==> src/rtl/moxie_wb_pkg.sv <==
// Shared Wishbone constants and arbiter state encoding for the moxie SoC bus.
package moxie_wb_pkg;

    localparam int WB_AW = 32;
    localparam int WB_DW = 16;
    localparam int WB_SW = 2;

    localparam logic [WB_DW-1:0] TIMEOUT_DATA = 16'hDEAD;

    typedef enum logic [1:0] {
        ST_IDLE = 2'd0,
        ST_OWN0 = 2'd1,
        ST_OWN1 = 2'd2
    } arb_state_e;

    function automatic logic [1:0] gnt_of(arb_state_e st);
        case (st)
            ST_OWN0: return 2'b01;
            ST_OWN1: return 2'b10;
            default: return 2'b00;
        endcase
    endfunction

endpackage

==> src/rtl/wb_master_arb_if.sv <==
// Classic Wishbone bus bundle; dat_w flows master->slave, dat_r slave->master.
interface wb_master_arb_if;
    import moxie_wb_pkg::*;

    logic [WB_AW-1:0] adr;
    logic [WB_DW-1:0] dat_w;
    logic [WB_DW-1:0] dat_r;
    logic [WB_SW-1:0] sel;
    logic             we;
    logic             cyc;
    logic             stb;
    logic             ack;

    modport master (output adr, dat_w, sel, we, cyc, stb, input dat_r, ack);
    modport slave  (input adr, dat_w, sel, we, cyc, stb, output dat_r, ack);

endinterface

==> src/rtl/wb_arb_timer.sv <==
// Counts consecutive stalled strobe cycles and pulses expire_o on the LIMIT-th one.
module wb_arb_timer #(
    parameter int unsigned LIMIT = 255
) (
    input  logic clk_i,
    input  logic rst_i,
    input  logic en_i,
    input  logic clr_i,
    output logic expire_o
);
    localparam int unsigned    CW   = (LIMIT > 0) ? $clog2(LIMIT + 1) : 1;
    localparam logic [CW-1:0] LAST = (LIMIT > 0) ? CW'(LIMIT - 1) : '0;

    logic [CW-1:0] cnt_q, cnt_d;

    // Expiry is decided from the count alone so it never depends on the slave ack.
    assign expire_o = (LIMIT != 0) && en_i && (cnt_q == LAST);
    assign cnt_d    = (!en_i || clr_i || expire_o) ? '0 : cnt_q + CW'(1);

    always_ff @(posedge clk_i) begin
        if (!rst_i) cnt_q <= '0;
        else        cnt_q <= cnt_d;
    end

endmodule

==> src/rtl/wb_master_arb.sv <==
// Two-master Wishbone arbiter: registered grant, cycle lock, RR/fixed priority, ack timeout.
module wb_master_arb
    import moxie_wb_pkg::*;
#(
    parameter bit               PRIO_M1 = 1'b1,
    parameter int unsigned      TIMEOUT = 255,
    parameter logic [WB_DW-1:0] TO_DATA = TIMEOUT_DATA
) (
    input  logic              clk_i,
    input  logic              rst_i,
    wb_master_arb_if.slave    m0,
    wb_master_arb_if.slave    m1,
    wb_master_arb_if.master   s,
    output logic [1:0]        gnt_o,
    output logic              timeout_o
);
    arb_state_e       state_q, state_d;
    logic [1:0]       gnt_q;
    logic             last_m1_q, last_m1_d;
    logic             late_q;

    logic             own0, own1;
    logic [WB_AW-1:0] mst_adr;
    logic [WB_DW-1:0] mst_dat;
    logic [WB_SW-1:0] mst_sel;
    logic             mst_we, mst_cyc, mst_stb;
    logic             expire, s_stb, ack_ok, resp_ack;
    logic [WB_DW-1:0] resp_dat;

    assign own0 = (state_q == ST_OWN0);
    assign own1 = (state_q == ST_OWN1);

    always_comb begin
        mst_adr = '0;
        mst_dat = '0;
        mst_sel = '0;
        mst_we  = 1'b0;
        mst_cyc = 1'b0;
        mst_stb = 1'b0;
        if (own0) begin
            mst_adr = m0.adr;
            mst_dat = m0.dat_w;
            mst_sel = m0.sel;
            mst_we  = m0.we;
            mst_cyc = m0.cyc;
            mst_stb = m0.stb;
        end else if (own1) begin
            mst_adr = m1.adr;
            mst_dat = m1.dat_w;
            mst_sel = m1.sel;
            mst_we  = m1.we;
            mst_cyc = m1.cyc;
            mst_stb = m1.stb;
        end
    end

    wb_arb_timer #(.LIMIT(TIMEOUT)) u_timer (
        .clk_i    (clk_i),
        .rst_i    (rst_i),
        .en_i     (mst_stb),
        .clr_i    (ack_ok),
        .expire_o (expire)
    );

    // A forced termination kills the strobe; an ack straggling in right after it is dropped.
    assign s_stb    = mst_stb & ~expire;
    assign ack_ok   = s.ack & s_stb & ~late_q;
    assign resp_ack = expire | ack_ok;
    assign resp_dat = expire ? TO_DATA : s.dat_r;

    assign s.adr   = mst_adr;
    assign s.dat_w = mst_dat;
    assign s.sel   = mst_sel;
    assign s.we    = mst_we;
    assign s.cyc   = mst_cyc & ~expire;
    assign s.stb   = s_stb;

    assign m0.ack   = own0 & resp_ack;
    assign m0.dat_r = own0 ? resp_dat : '0;
    assign m1.ack   = own1 & resp_ack;
    assign m1.dat_r = own1 ? resp_dat : '0;

    assign gnt_o     = gnt_q;
    assign timeout_o = expire;

    always_comb begin
        state_d   = state_q;
        last_m1_d = last_m1_q;
        unique case (state_q)
            ST_IDLE: begin
                if (m0.cyc && m1.cyc)
                    state_d = (PRIO_M1 || !last_m1_q) ? ST_OWN1 : ST_OWN0;
                else if (m0.cyc)
                    state_d = ST_OWN0;
                else if (m1.cyc)
                    state_d = ST_OWN1;
            end
            // Release hands straight to a waiting master, no idle bubble.
            ST_OWN0: if (!m0.cyc) begin
                state_d   = m1.cyc ? ST_OWN1 : ST_IDLE;
                last_m1_d = 1'b0;
            end
            ST_OWN1: if (!m1.cyc) begin
                state_d   = m0.cyc ? ST_OWN0 : ST_IDLE;
                last_m1_d = 1'b1;
            end
            default: state_d = ST_IDLE;
        endcase
    end

    always_ff @(posedge clk_i) begin
        if (!rst_i) begin
            state_q   <= ST_IDLE;
            gnt_q     <= 2'b00;
            last_m1_q <= 1'b1;
            late_q    <= 1'b0;
        end else begin
            state_q   <= state_d;
            gnt_q     <= gnt_of(state_d);
            last_m1_q <= last_m1_d;
            late_q    <= expire;
        end
    end

endmodule

==> src/flat_wrapper.sv <==
// flat-port wrapper written by rule: the top's interface ports become plain ports
module wb_master_arb_flat import moxie_wb_pkg::*;
#(
    parameter bit               PRIO_M1 = 1'b1,
    parameter int unsigned      TIMEOUT = 255,
    parameter logic [WB_DW-1:0] TO_DATA = TIMEOUT_DATA
)
  (clk_i, rst_i, gnt_o, timeout_o, m0_adr, m0_dat_w, m0_sel, m0_we, m0_cyc, m0_stb, m0_dat_r, m0_ack, m1_adr, m1_dat_w, m1_sel, m1_we, m1_cyc, m1_stb, m1_dat_r, m1_ack, s_adr, s_dat_w, s_sel, s_we, s_cyc, s_stb, s_dat_r, s_ack);
  wb_master_arb_if m0_i ();
  wb_master_arb_if m1_i ();
  wb_master_arb_if s_i ();
  input  logic clk_i;
  input  logic rst_i;
  output logic [1:0] gnt_o;
  output logic timeout_o;
  input wire logic [$bits(m0_i.adr)-1:0] m0_adr;
  input wire logic [$bits(m0_i.dat_w)-1:0] m0_dat_w;
  input wire logic [$bits(m0_i.sel)-1:0] m0_sel;
  input wire logic [$bits(m0_i.we)-1:0] m0_we;
  input wire logic [$bits(m0_i.cyc)-1:0] m0_cyc;
  input wire logic [$bits(m0_i.stb)-1:0] m0_stb;
  output wire logic [$bits(m0_i.dat_r)-1:0] m0_dat_r;
  output wire logic [$bits(m0_i.ack)-1:0] m0_ack;
  input wire logic [$bits(m1_i.adr)-1:0] m1_adr;
  input wire logic [$bits(m1_i.dat_w)-1:0] m1_dat_w;
  input wire logic [$bits(m1_i.sel)-1:0] m1_sel;
  input wire logic [$bits(m1_i.we)-1:0] m1_we;
  input wire logic [$bits(m1_i.cyc)-1:0] m1_cyc;
  input wire logic [$bits(m1_i.stb)-1:0] m1_stb;
  output wire logic [$bits(m1_i.dat_r)-1:0] m1_dat_r;
  output wire logic [$bits(m1_i.ack)-1:0] m1_ack;
  output wire logic [$bits(s_i.adr)-1:0] s_adr;
  output wire logic [$bits(s_i.dat_w)-1:0] s_dat_w;
  output wire logic [$bits(s_i.sel)-1:0] s_sel;
  output wire logic [$bits(s_i.we)-1:0] s_we;
  output wire logic [$bits(s_i.cyc)-1:0] s_cyc;
  output wire logic [$bits(s_i.stb)-1:0] s_stb;
  input wire logic [$bits(s_i.dat_r)-1:0] s_dat_r;
  input wire logic [$bits(s_i.ack)-1:0] s_ack;
  assign m0_i.adr = m0_adr;
  assign m0_i.dat_w = m0_dat_w;
  assign m0_i.sel = m0_sel;
  assign m0_i.we = m0_we;
  assign m0_i.cyc = m0_cyc;
  assign m0_i.stb = m0_stb;
  assign m0_dat_r = m0_i.dat_r;
  assign m0_ack = m0_i.ack;
  assign m1_i.adr = m1_adr;
  assign m1_i.dat_w = m1_dat_w;
  assign m1_i.sel = m1_sel;
  assign m1_i.we = m1_we;
  assign m1_i.cyc = m1_cyc;
  assign m1_i.stb = m1_stb;
  assign m1_dat_r = m1_i.dat_r;
  assign m1_ack = m1_i.ack;
  assign s_adr = s_i.adr;
  assign s_dat_w = s_i.dat_w;
  assign s_sel = s_i.sel;
  assign s_we = s_i.we;
  assign s_cyc = s_i.cyc;
  assign s_stb = s_i.stb;
  assign s_i.dat_r = s_dat_r;
  assign s_i.ack = s_ack;
  wb_master_arb #(.PRIO_M1(PRIO_M1), .TIMEOUT(TIMEOUT), .TO_DATA(TO_DATA)) u_core (.clk_i(clk_i), .rst_i(rst_i), .m0(m0_i), .m1(m1_i), .s(s_i), .gnt_o(gnt_o), .timeout_o(timeout_o));
endmodule
==> config.mk <==
export PLATFORM = asap7
export DESIGN_NAME = wb_master_arb_flat
export DESIGN_NICKNAME = d
export VERILOG_FILES = /design/src/rtl/moxie_wb_pkg.sv /design/src/rtl/wb_master_arb_if.sv /design/src/rtl/wb_arb_timer.sv /design/src/rtl/wb_master_arb.sv /design/src/flat_wrapper.sv
export SDC_FILE = /design/constraint.sdc
export NUM_CORES = 1
export LEC_CHECK = 0
export ABC_AREA = 1
export CAP_MARGIN = 20
export CORE_MARGIN = 1.5
export CORE_UTILIZATION = 55
export CORNER = BC
export DETAILED_ROUTE_END_ITERATION = 10
export DONT_BUFFER_PORTS = 1
export GPL_ROUTABILITY_DRIVEN = 0
export PLACE_DENSITY = 0.73
export SYNTH_ARGS = -nofsm -noshare
export SYNTH_HDL_FRONTEND = slang
export SYNTH_SLANG_ARGS = --single-unit
==> constraint.sdc <==
# times in ps, capacitances in fF
create_clock -name clk_i -period 496 [get_ports clk_i]
set_input_delay 99.2 -clock clk_i [delete_from_list [all_inputs] [get_ports clk_i]]
set_output_delay 99.2 -clock clk_i [all_outputs]
set_load 1 [all_outputs]
==> results of run 1 <==
## tightest hold or removal path: stages (launching register included)
cell and delay (ps):
DFFHQNx1 45, INVx2 11, NOR2x1 9
## cell type report
| type | count | area, sq um |
|---|---|---|
| clock buffer | 4 | 0.292 |
| fill | 199 | 16.8 |
| inverter | 28 | 1.33 |
| multi-input combinational | 142 | 16.6 |
| sequential | 13 | 3.79 |
| tap | 46 | 1.34 |
| timing repair buffer | 1 | 0.0875 |
## metrics by stage
step | total power (W) | instances | util | hold WS [ps]
2_1_floorplan | 0.0000703 | 199 | - | 48.6
3_3_place_gp | 0.0000716 | 230 | 0.576 | 50.0
3_5_place_dp | 0.0000721 | 230 | 0.576 | 51.2
4_1_cts | 0.0000949 | 234 | 0.583 | 52.0
5_1_grt | 0.0000975 | 234 | 0.583 | 54.1
6_report | 0.0000941 | 234 | 0.583 | 52.0
## per-layer routing
layer	vias to the layer above	GRT usage
M2	842	0.164
M6	0	0
M7	-	0
M1	671	-
M3	268	0.151
M5	0	0.0856
M4	123	0.101
## worst max path at each step
stage	endpoint	slack, ps	depth (start not counted)
floorplan	m0_dat_r[13]	226	6
global placement	m0_dat_r[8]	179	7
detailed placement	m1_dat_r[6]	170	7
CTS	m0_dat_r[13]	134	7
global route	m0_dat_r[13]	123	7
finish	m1_dat_r[6]	136	7
## flip-flops by register name, indices dropped and copies added (netlist names)
name	flops
u_core.late_q	1
u_core.u_timer.cnt_q	8
u_core.gnt_o	2
u_core.state_q	2
## power by group
part	total [W]	internal, W	leakage (nW)	switching, W
clock network	0.0000236	0.0000107	0.174	0.0000129
logic	0.0000298	0.0000110	8.71	0.0000188
registers	0.0000408	0.0000401	2.13	0.000000647
## layout by cell type (no fill, tap or decap), types with 3 or more instances in the layout
cell and n:
AO22x1 52, AOI21x1 26, BUFx2 4, DFFHQNx1 13, INVx1 23, INVx2 4
NAND2x1 10, NAND2x2 9, NOR2x1 29, XOR2x2 3
## kinds of logic (layout without fill, tap and decap cells)
| family | count (synthesis) | after routing | share of synthesized area |
|---|---|---|---|
| XOR/XNOR | 4 | 4 | 0.0276 |
| AND/OR/NAND/NOR | 56 | 56 | 0.245 |
| flip-flops | 13 | 13 | 0.163 |
| buffers and inverters | 44 | 33 | 0.122 |
| AO/OA/AOI/OAI | 82 | 82 | 0.442 |
==> impl_metrics.py, run 1 <==
metrics = {
    "outcome": {
        "status": "finished, final reports clean",
    },
    "yosys": {
        "synth_area_leader_cell": "AO22x1",
        "synth_top_area_share": 0.293,
        "avgSynthCellArea_sq_um": 0.117,
        "synth_area_leaders": "AO22x1 29%, DFFHQNx1 16%, AOI21x1 13%",
        "ys_seq_area_frac": 0.163,
        "synth_most_common_cell": "AO22x1",
        "synth_area_sq_um": 23.3,
        "yosysWarnings": 1,
        "synth_seq_cells": 13,
        "syn_nets": 324,
        "async_flop_share": 0,
        "synthFlopType": "DFFHQNx1",
        "syn_inst": 199,
        "yosysUniqueCellTypes": 23,
        "synth_common_cells": "52 x AO22x1, 29 x NOR2x1, 26 x AOI21x1",
    },
    "worst_setup_path": {
        "cp_max_fo": 54,
        "reg2reg_from": "u_core.state_q[0]",
        "arrival_ps": 261,
        "cp_top_family": "simple AND/OR/NAND/NOR gates",
        "path_class": "reg2out",
        "reg2reg_slack_ps": 276,
        "rr_worst_depth": 6,
        "crit_chain": "INVx4, NOR2x2, NAND2x2, NAND2x2, NAND2x2, NAND2x2, NOR2x1",
        "r2r_end": "u_core.late_q",
        "crit_top_cell": "NAND2x2",
        "startpoint_type": "flip-flop",
        "crit_start": "u_core.state_q[0]",
        "cpPeakStageDelay_ps": 58,
        "cp_slowest_cell": "NAND2x2",
        "crit_buf_inv": 1,
        "crit_path_end_kind": "output port",
        "crit_required_ps": 397,
    },
    "clock_tree": {
        "cts_tree": "built",
        "clkSinkCount": 13,
        "cts_hold_buf": 0,
        "clock_path_buffers": 2,
        "htreeDepth": 1,
        "cts_inserted_buffers": 3,
        "clk_latency_ps": 31,
        "cts_resized": 0,
        "clock-root-buffer": "BUFx2",
        "postCtsSetupBuffers": 0,
        "cts.clk_slew.worst_paths_ps": 18,
    },
    "hold_path": {
        "hold_end": "u_core.u_timer.cnt_q[0]",
        "hold_path_depth": 2,
        "hold_path.class": "reg2reg",
        "holdCritStartpoint": "u_core.u_timer.cnt_q[0]",
    },
    "routing": {
        "drtAntennaViolNets": 0,
        "wire_per_inst_um": 3.44,
        "first_pass_iters": 4,
        "dr.max_layer_used": "M5",
        "wl_m3_um": 267,
        "m4_length_um": 179,
        "via_per_inst": 8.14,
        "drtIter0Drc": 30,
        "routed_wl_um": 805,
        "wl_m2_um": 215,
        "num_vias": 1904,
        "drc": 0,
    },
    "sta": {
        "slew_viol_final": 0,
        "postLayoutSetupSlackWorst_ps": 136,
        "max_clock_freq_mhz": 2780,
        "slew_headroom": 0.578,
        "clock_skew_ps": 2.16,
        "rsz0062_at_grt": "no",
        "period_share": 0.726,
        "setup_tns_ps": 0,
        "final_hold_viol_count": 0,
        "setup_viol": 0,
        "worst_pin_slew_ps": 135,
        "period_minus_slack_ps": 360,
    },
    "run": {
        "maxCapViolations": 0,
    },
    "cells_and_area": {
        "num_antenna_cells": 0,
        "finish.instance_area_sq_um": 23.5,
        "fin_nets": 314,
        "area_growth_pct": 0.876,
        "drive_above_1_share": 0.149,
    },
    "grt": {
        "overflow": 0,
        "grt_max_degree": 56,
        "grt_pass1_wl_um": 1110,
        "grt_pass1_vias": 1883,
        "grt_usage": 0.0986,
    },
    "placed_design": {
        "place_area_sq_um": 23.2,
        "dp_slack_ps": 170,
        "numPortBuffers": 0,
        "dp_hpwl_um": 716,
    },
    "die": {
        "fp-row-count": 23,
        "die-area_sq_um": 90.3,
        "die_x_um": 9.50,
        "initial_core_util": 0.578,
        "pin_count": 215,
        "coreArea_sq_um": 40.2,
        "die_h_um": 9.50,
    },
    "pwr": {
        "p_leak_nw": 11.0,
        "vdd_ir_drop_max_v": 0.00144,
        "p_per_area_mw_per_mm2": 4010,
    },
}
No activity file was read; power rests on OpenSTA's default activity.
==> inputs of run 2 (changes only) <==
clock period = 356 ps   (was 496 ps; I/O delays follow)
==> impl_metrics.py, run 2 (synthesized netlist as in run 1, its figures left out) <==
metrics = {
    "worst_setup_path": {
        "crit_required_ps": 285,
        "cp_max_fo": 53,
        "crit_chain": "INVx4, NOR2x2, BUFx3, INVx2, NOR3x1",
        "startpoint_type": "flip-flop",
        "reg2reg_slack_ps": 175,
        "crit_path_end_kind": "output port",
        "reg2reg_from": "u_core.u_timer.cnt_q[0]",
        "cp_slowest_cell": "INVx2",
        "cp_top_family": "buffers and inverters",
        "rr_worst_depth": 6,
        "path_class": "reg2out",
        "r2r_end": "u_core.late_q",
        "arrival_ps": 228,
        "crit_buf_inv": 3,
        "path_depth": 5,
        "cpPeakStageDelay_ps": 51,
    },
    "sta": {
        "clock_skew_ps": 1.84,
        "period_minus_slack_ps": 299,
        "setup_tns_ps": 0,
        "setup_viol": 0,
        "slew_viol_final": 0,
        "max_clock_freq_mhz": 3340,
        "slew_headroom": 0.576,
        "worst_pin_slew_ps": 136,
        "rsz0062_at_grt": "no",
        "timing.hold.ws_ps": 37.2,
        "final_hold_viol_count": 0,
        "period_share": 0.840,
    },
    "routing": {
        "wl_m3_um": 266,
        "drtAntennaViolNets": 0,
        "wl_m2_um": 207,
        "wire_per_inst_um": 3.39,
        "dr.max_layer_used": "M5",
        "drc": 0,
        "via_per_inst": 8.25,
        "num_vias": 1938,
        "routed_wl_um": 796,
        "drtIter0Drc": 25,
        "first_pass_iters": 2,
        "m4_length_um": 183,
    },
    "grt": {
        "grt_usage": 0.0966,
        "grt_pass1_wl_um": 1090,
        "grt_pass1_vias": 1870,
        "grt_max_degree": 56,
        "overflow": 0,
    },
    "hold_path": {
        "hold_end": "u_core.state_q[1]",
        "hold_path_depth": 1,
        "hold_path.class": "in2reg",
        "holdCritStartpoint": "m1_cyc",
    },
    "pwr": {
        "vdd_ir_drop_max_v": 0.00149,
        "intPower_w": 0.0000862,
        "switching_share": 0.343,
        "p_leak_nw": 11.1,
        "clkPwrFrac": 0.251,
        "p_per_area_mw_per_mm2": 5570,
        "seq_power_share": 0.432,
        "comb_power_share": 0.317,
        "total_power_w": 0.000131,
        "p_sw_w": 0.0000451,
    },
    "cells_and_area": {
        "area_growth_pct": 1.25,
        "top_register": "u_core.u_timer.cnt_q",
        "largest_reg_flops": 8,
        "nFillCells": 205,
        "layout_commonest_cell": "AO22x1",
        "drive_above_1_share": 0.153,
        "num_antenna_cells": 0,
        "fin_nets": 315,
        "final_cell_mix": "52 x AO22x1, 29 x NOR2x1, 26 x AOI21x1",
    },
    "die": {
        "die_h_um": 9.50,
        "initial_core_util": 0.578,
        "fp-row-count": 23,
        "die_x_um": 9.50,
        "coreArea_sq_um": 40.2,
        "pin_count": 215,
        "die-area_sq_um": 90.3,
    },
    "clock_tree": {
        "cts_inserted_buffers": 3,
        "clock_path_buffers": 2,
        "cts.clk_slew.worst_paths_ps": 17,
        "cts_tree": "built",
        "clk_latency_ps": 30,
        "clkSinkCount": 13,
        "postCtsSetupBuffers": 0,
        "clock-root-buffer": "BUFx2",
        "cts_resized": 0,
        "htreeDepth": 1,
        "cts_hold_buf": 0,
    },
    "outcome": {
        "status": "finished, final reports clean",
    },
    "run": {
        "maxCapViolations": 0,
    },
    "placed_design": {
        "dp_hpwl_um": 709,
        "numPortBuffers": 0,
    },
}
[run 2: stage by stage]
stage               cell area, sq um  std cells   util  setup WS (ps)
finish                          23.6        235  0.586           56.8
global route                    23.6        235  0.586           50.8
CTS                             23.6        235  0.586           62.6
detailed placement              23.3        231  0.578           98.3
global placement                23.3        231  0.578            103
floorplan                       23.3        199      -            142
[run 2: cell type report]
class                           count  area, sq um  area share
Sequential cell                    13         3.79       0.161
Clock buffer                        4        0.292      0.0124
Tap cell                           46         1.34      0.0569
Multi-Input combinational cell    142         16.6       0.706
Inverter                           28         1.33      0.0563
Timing Repair Buffer                2        0.175     0.00743
[run 2: power by group through the flow]
stage                     Sequential (W)  Combinational, W  Clock [W]
after global placement         0.0000587         0.0000415          0
after detailed placement       0.0000588         0.0000420          0
after CTS                      0.0000568         0.0000422  0.0000333
after global routing           0.0000567         0.0000441  0.0000350
after floorplan                0.0000587         0.0000392          0
final                          0.0000567         0.0000417  0.0000329
[run 2: worst max path at each step]
stage	end	slack (ps)	from
2_1_floorplan	m0_dat_r[13]	142	u_core.state_q[0]
3_3_place_gp	m0_dat_r[8]	103	m0_stb
3_5_place_dp	m1_dat_r[6]	98	u_core.u_timer.cnt_q[0]
4_1_cts	m1_dat_r[6]	63	u_core.u_timer.cnt_q[0]
5_1_grt	m1_ack	51	u_core.state_q[0]
6_report	m1_ack	57	u_core.state_q[0]
[run 2: metal layers]
metal,vias to the layer above,GRT usage
M4,119,0.103
M6,0,0
M1,673,-
M5,0,0.0790
M3,278,0.150
M2,868,0.159
M7,-,0
==> inputs of run 3 (changes only) <==
clock period = 310 ps   (was 356 ps; I/O delays follow)
==> impl_metrics.py, run 3 (synthesized netlist as in run 1, its figures left out) <==
metrics = {
    "cells_and_area": {
        "layout_commonest_cell": "AO22x1",
        "drive_above_1_share": 0.158,
        "num_antenna_cells": 0,
        "fin_nets": 316,
        "final_cell_mix": "52 x AO22x1, 29 x NOR2x1, 26 x AOI21x1",
        "area_growth_pct": 1.88,
        "finish.instance_area_sq_um": 23.7,
        "multi_input_area_sq_um": 16.6,
        "nFillCells": 209,
        "instances_no_fill": 236,
        "top_register": "u_core.u_timer.cnt_q",
        "regArea_sq_um": 3.79,
        "largest_reg_flops": 8,
        "fin_util": 0.589,
    },
    "run": {
        "maxCapViolations": 0,
    },
    "die": {
        "die_h_um": 9.50,
        "coreArea_sq_um": 40.2,
        "pin_count": 215,
        "die_x_um": 9.50,
        "die-area_sq_um": 90.3,
        "initial_core_util": 0.578,
        "fp-row-count": 23,
    },
    "clock_tree": {
        "clock_path_buffers": 2,
        "htreeDepth": 1,
        "cts.clk_slew.worst_paths_ps": 17,
        "cts_hold_buf": 0,
        "postCtsSetupBuffers": 0,
        "clk_latency_ps": 31,
        "clock-root-buffer": "BUFx2",
        "cts_tree": "built",
        "cts_resized": 0,
        "clkSinkCount": 13,
        "cts_inserted_buffers": 3,
    },
    "grt": {
        "grt_pass1_wl_um": 1100,
        "grt_pass1_vias": 1865,
        "overflow": 0,
        "grt_max_degree": 56,
        "grt_usage": 0.0978,
    },
    "worst_setup_path": {
        "cp_slowest_cell": "INVx2",
        "arrival_ps": 230,
        "crit_path_end_kind": "output port",
        "crit_chain": "INVx2, NOR2x1, BUFx3, INVx2, NOR3x1",
        "path_class": "reg2out",
        "crit_required_ps": 248,
        "crit_top_cell": "INVx2",
        "cp_max_fo": 55,
        "startpoint_type": "flip-flop",
        "cpPeakStageDelay_ps": 53,
    },
    "routing": {
        "drtAntennaViolNets": 0,
        "via_per_inst": 8.44,
        "wl_m3_um": 267,
        "wl_m2_um": 204,
        "first_pass_iters": 3,
        "drc": 0,
        "routed_wl_um": 798,
        "drtIter0Drc": 29,
        "m4_length_um": 181,
        "wire_per_inst_um": 3.38,
        "num_vias": 1992,
    },
    "placed_design": {
        "dp_hpwl_um": 717,
        "numPortBuffers": 0,
        "dp_slack_ps": 67.5,
        "dpl.cell_count": 232,
        "place_area_sq_um": 23.4,
    },
    "sta": {
        "period_share": 0.941,
        "max_clock_freq_mhz": 3430,
        "slew_viol_final": 0,
        "slew_headroom": 0.738,
        "period_minus_slack_ps": 292,
        "final_hold_viol_count": 0,
        "rsz0062_at_grt": "no",
        "postLayoutSetupSlackWorst_ps": 18.4,
        "worst_pin_slew_ps": 83.7,
        "setup_viol": 0,
        "setup_tns_ps": 0,
        "clock_skew_ps": 1.61,
    },
    "pwr": {
        "vdd_ir_drop_max_v": 0.00195,
        "p_per_area_mw_per_mm2": 6370,
        "p_leak_nw": 11.4,
    },
    "hold_path": {
        "hold_path.class": "in2reg",
    },
    "outcome": {
        "status": "finished, final reports clean",
    },
}
==> run 3: cell count changes in the layout (fill, tap and decap cells not counted) <==
cell / before / now
BUFx6f: 0 / 1
==> run 3: where the power goes <==
| part | internal [W] | switching [W] | total, W | leakage, nW |
|---|---|---|---|---|
| Clock | 0.0000172 | 0.0000207 | 0.0000379 | 0.174 |
| Sequential | 0.0000641 | 0.00000104 | 0.0000652 | 2.13 |
| Combinational | 0.0000178 | 0.0000302 | 0.0000479 | 9.09 |
==> run 3: worst paths after layout <==
kind	to	slack, ps	from	cells after the start
setup / recovery	m0_ack	18	u_core.state_q[1]	5
hold / removal	u_core.state_q[1]	28	m1_cyc	1
setup reg to reg	u_core.u_timer.cnt_q[1]	151	u_core.u_timer.cnt_q[1]	6
hold reg to reg	u_core.u_timer.cnt_q[0]	52	u_core.u_timer.cnt_q[0]	2
==> run 3: per-stage QoR <==
| step | hold WS, ps | total power (W) |
|---|---|---|
| floorplan | 48.6 | 0.000112 |
| global placement | 49.7 | 0.000115 |
| detailed placement | 51.5 | 0.000116 |
| CTS | 28.1 | 0.000152 |
| global route | 26.5 | 0.000156 |
| finish | 28.4 | 0.000151 |
==> run 3: per-layer routing <==
metal / share of wire / global-route usage / vias up
M1: - / - / 675
M2: 0.26 / 0.160 / 899
M3: 0.33 / 0.152 / 297
M4: 0.23 / 0.102 / 121
M5: 0.18 / 0.0827 / 0
M6: 0 / 0 / 0
M7: 0 / 0 / -
==> run 3: layout make-up <==
cell class | count | share of cell area
clock buffers | 4 | 0.0123
well taps | 46 | 0.0566
flip-flops and latches | 13 | 0.160
multi-input cells | 142 | 0.702
inverters | 28 | 0.0560
repair buffers | 3 | 0.0135
==> run 3: worst max-delay path: cells and delay by family, from the launching register on <==
| family | cells | cell delay [ps] |
|---|---|---|
| DFF | 1 | 47 |
| and+or+nand+nor | 2 | 39 |
| buffers and inverters | 3 | 95 |
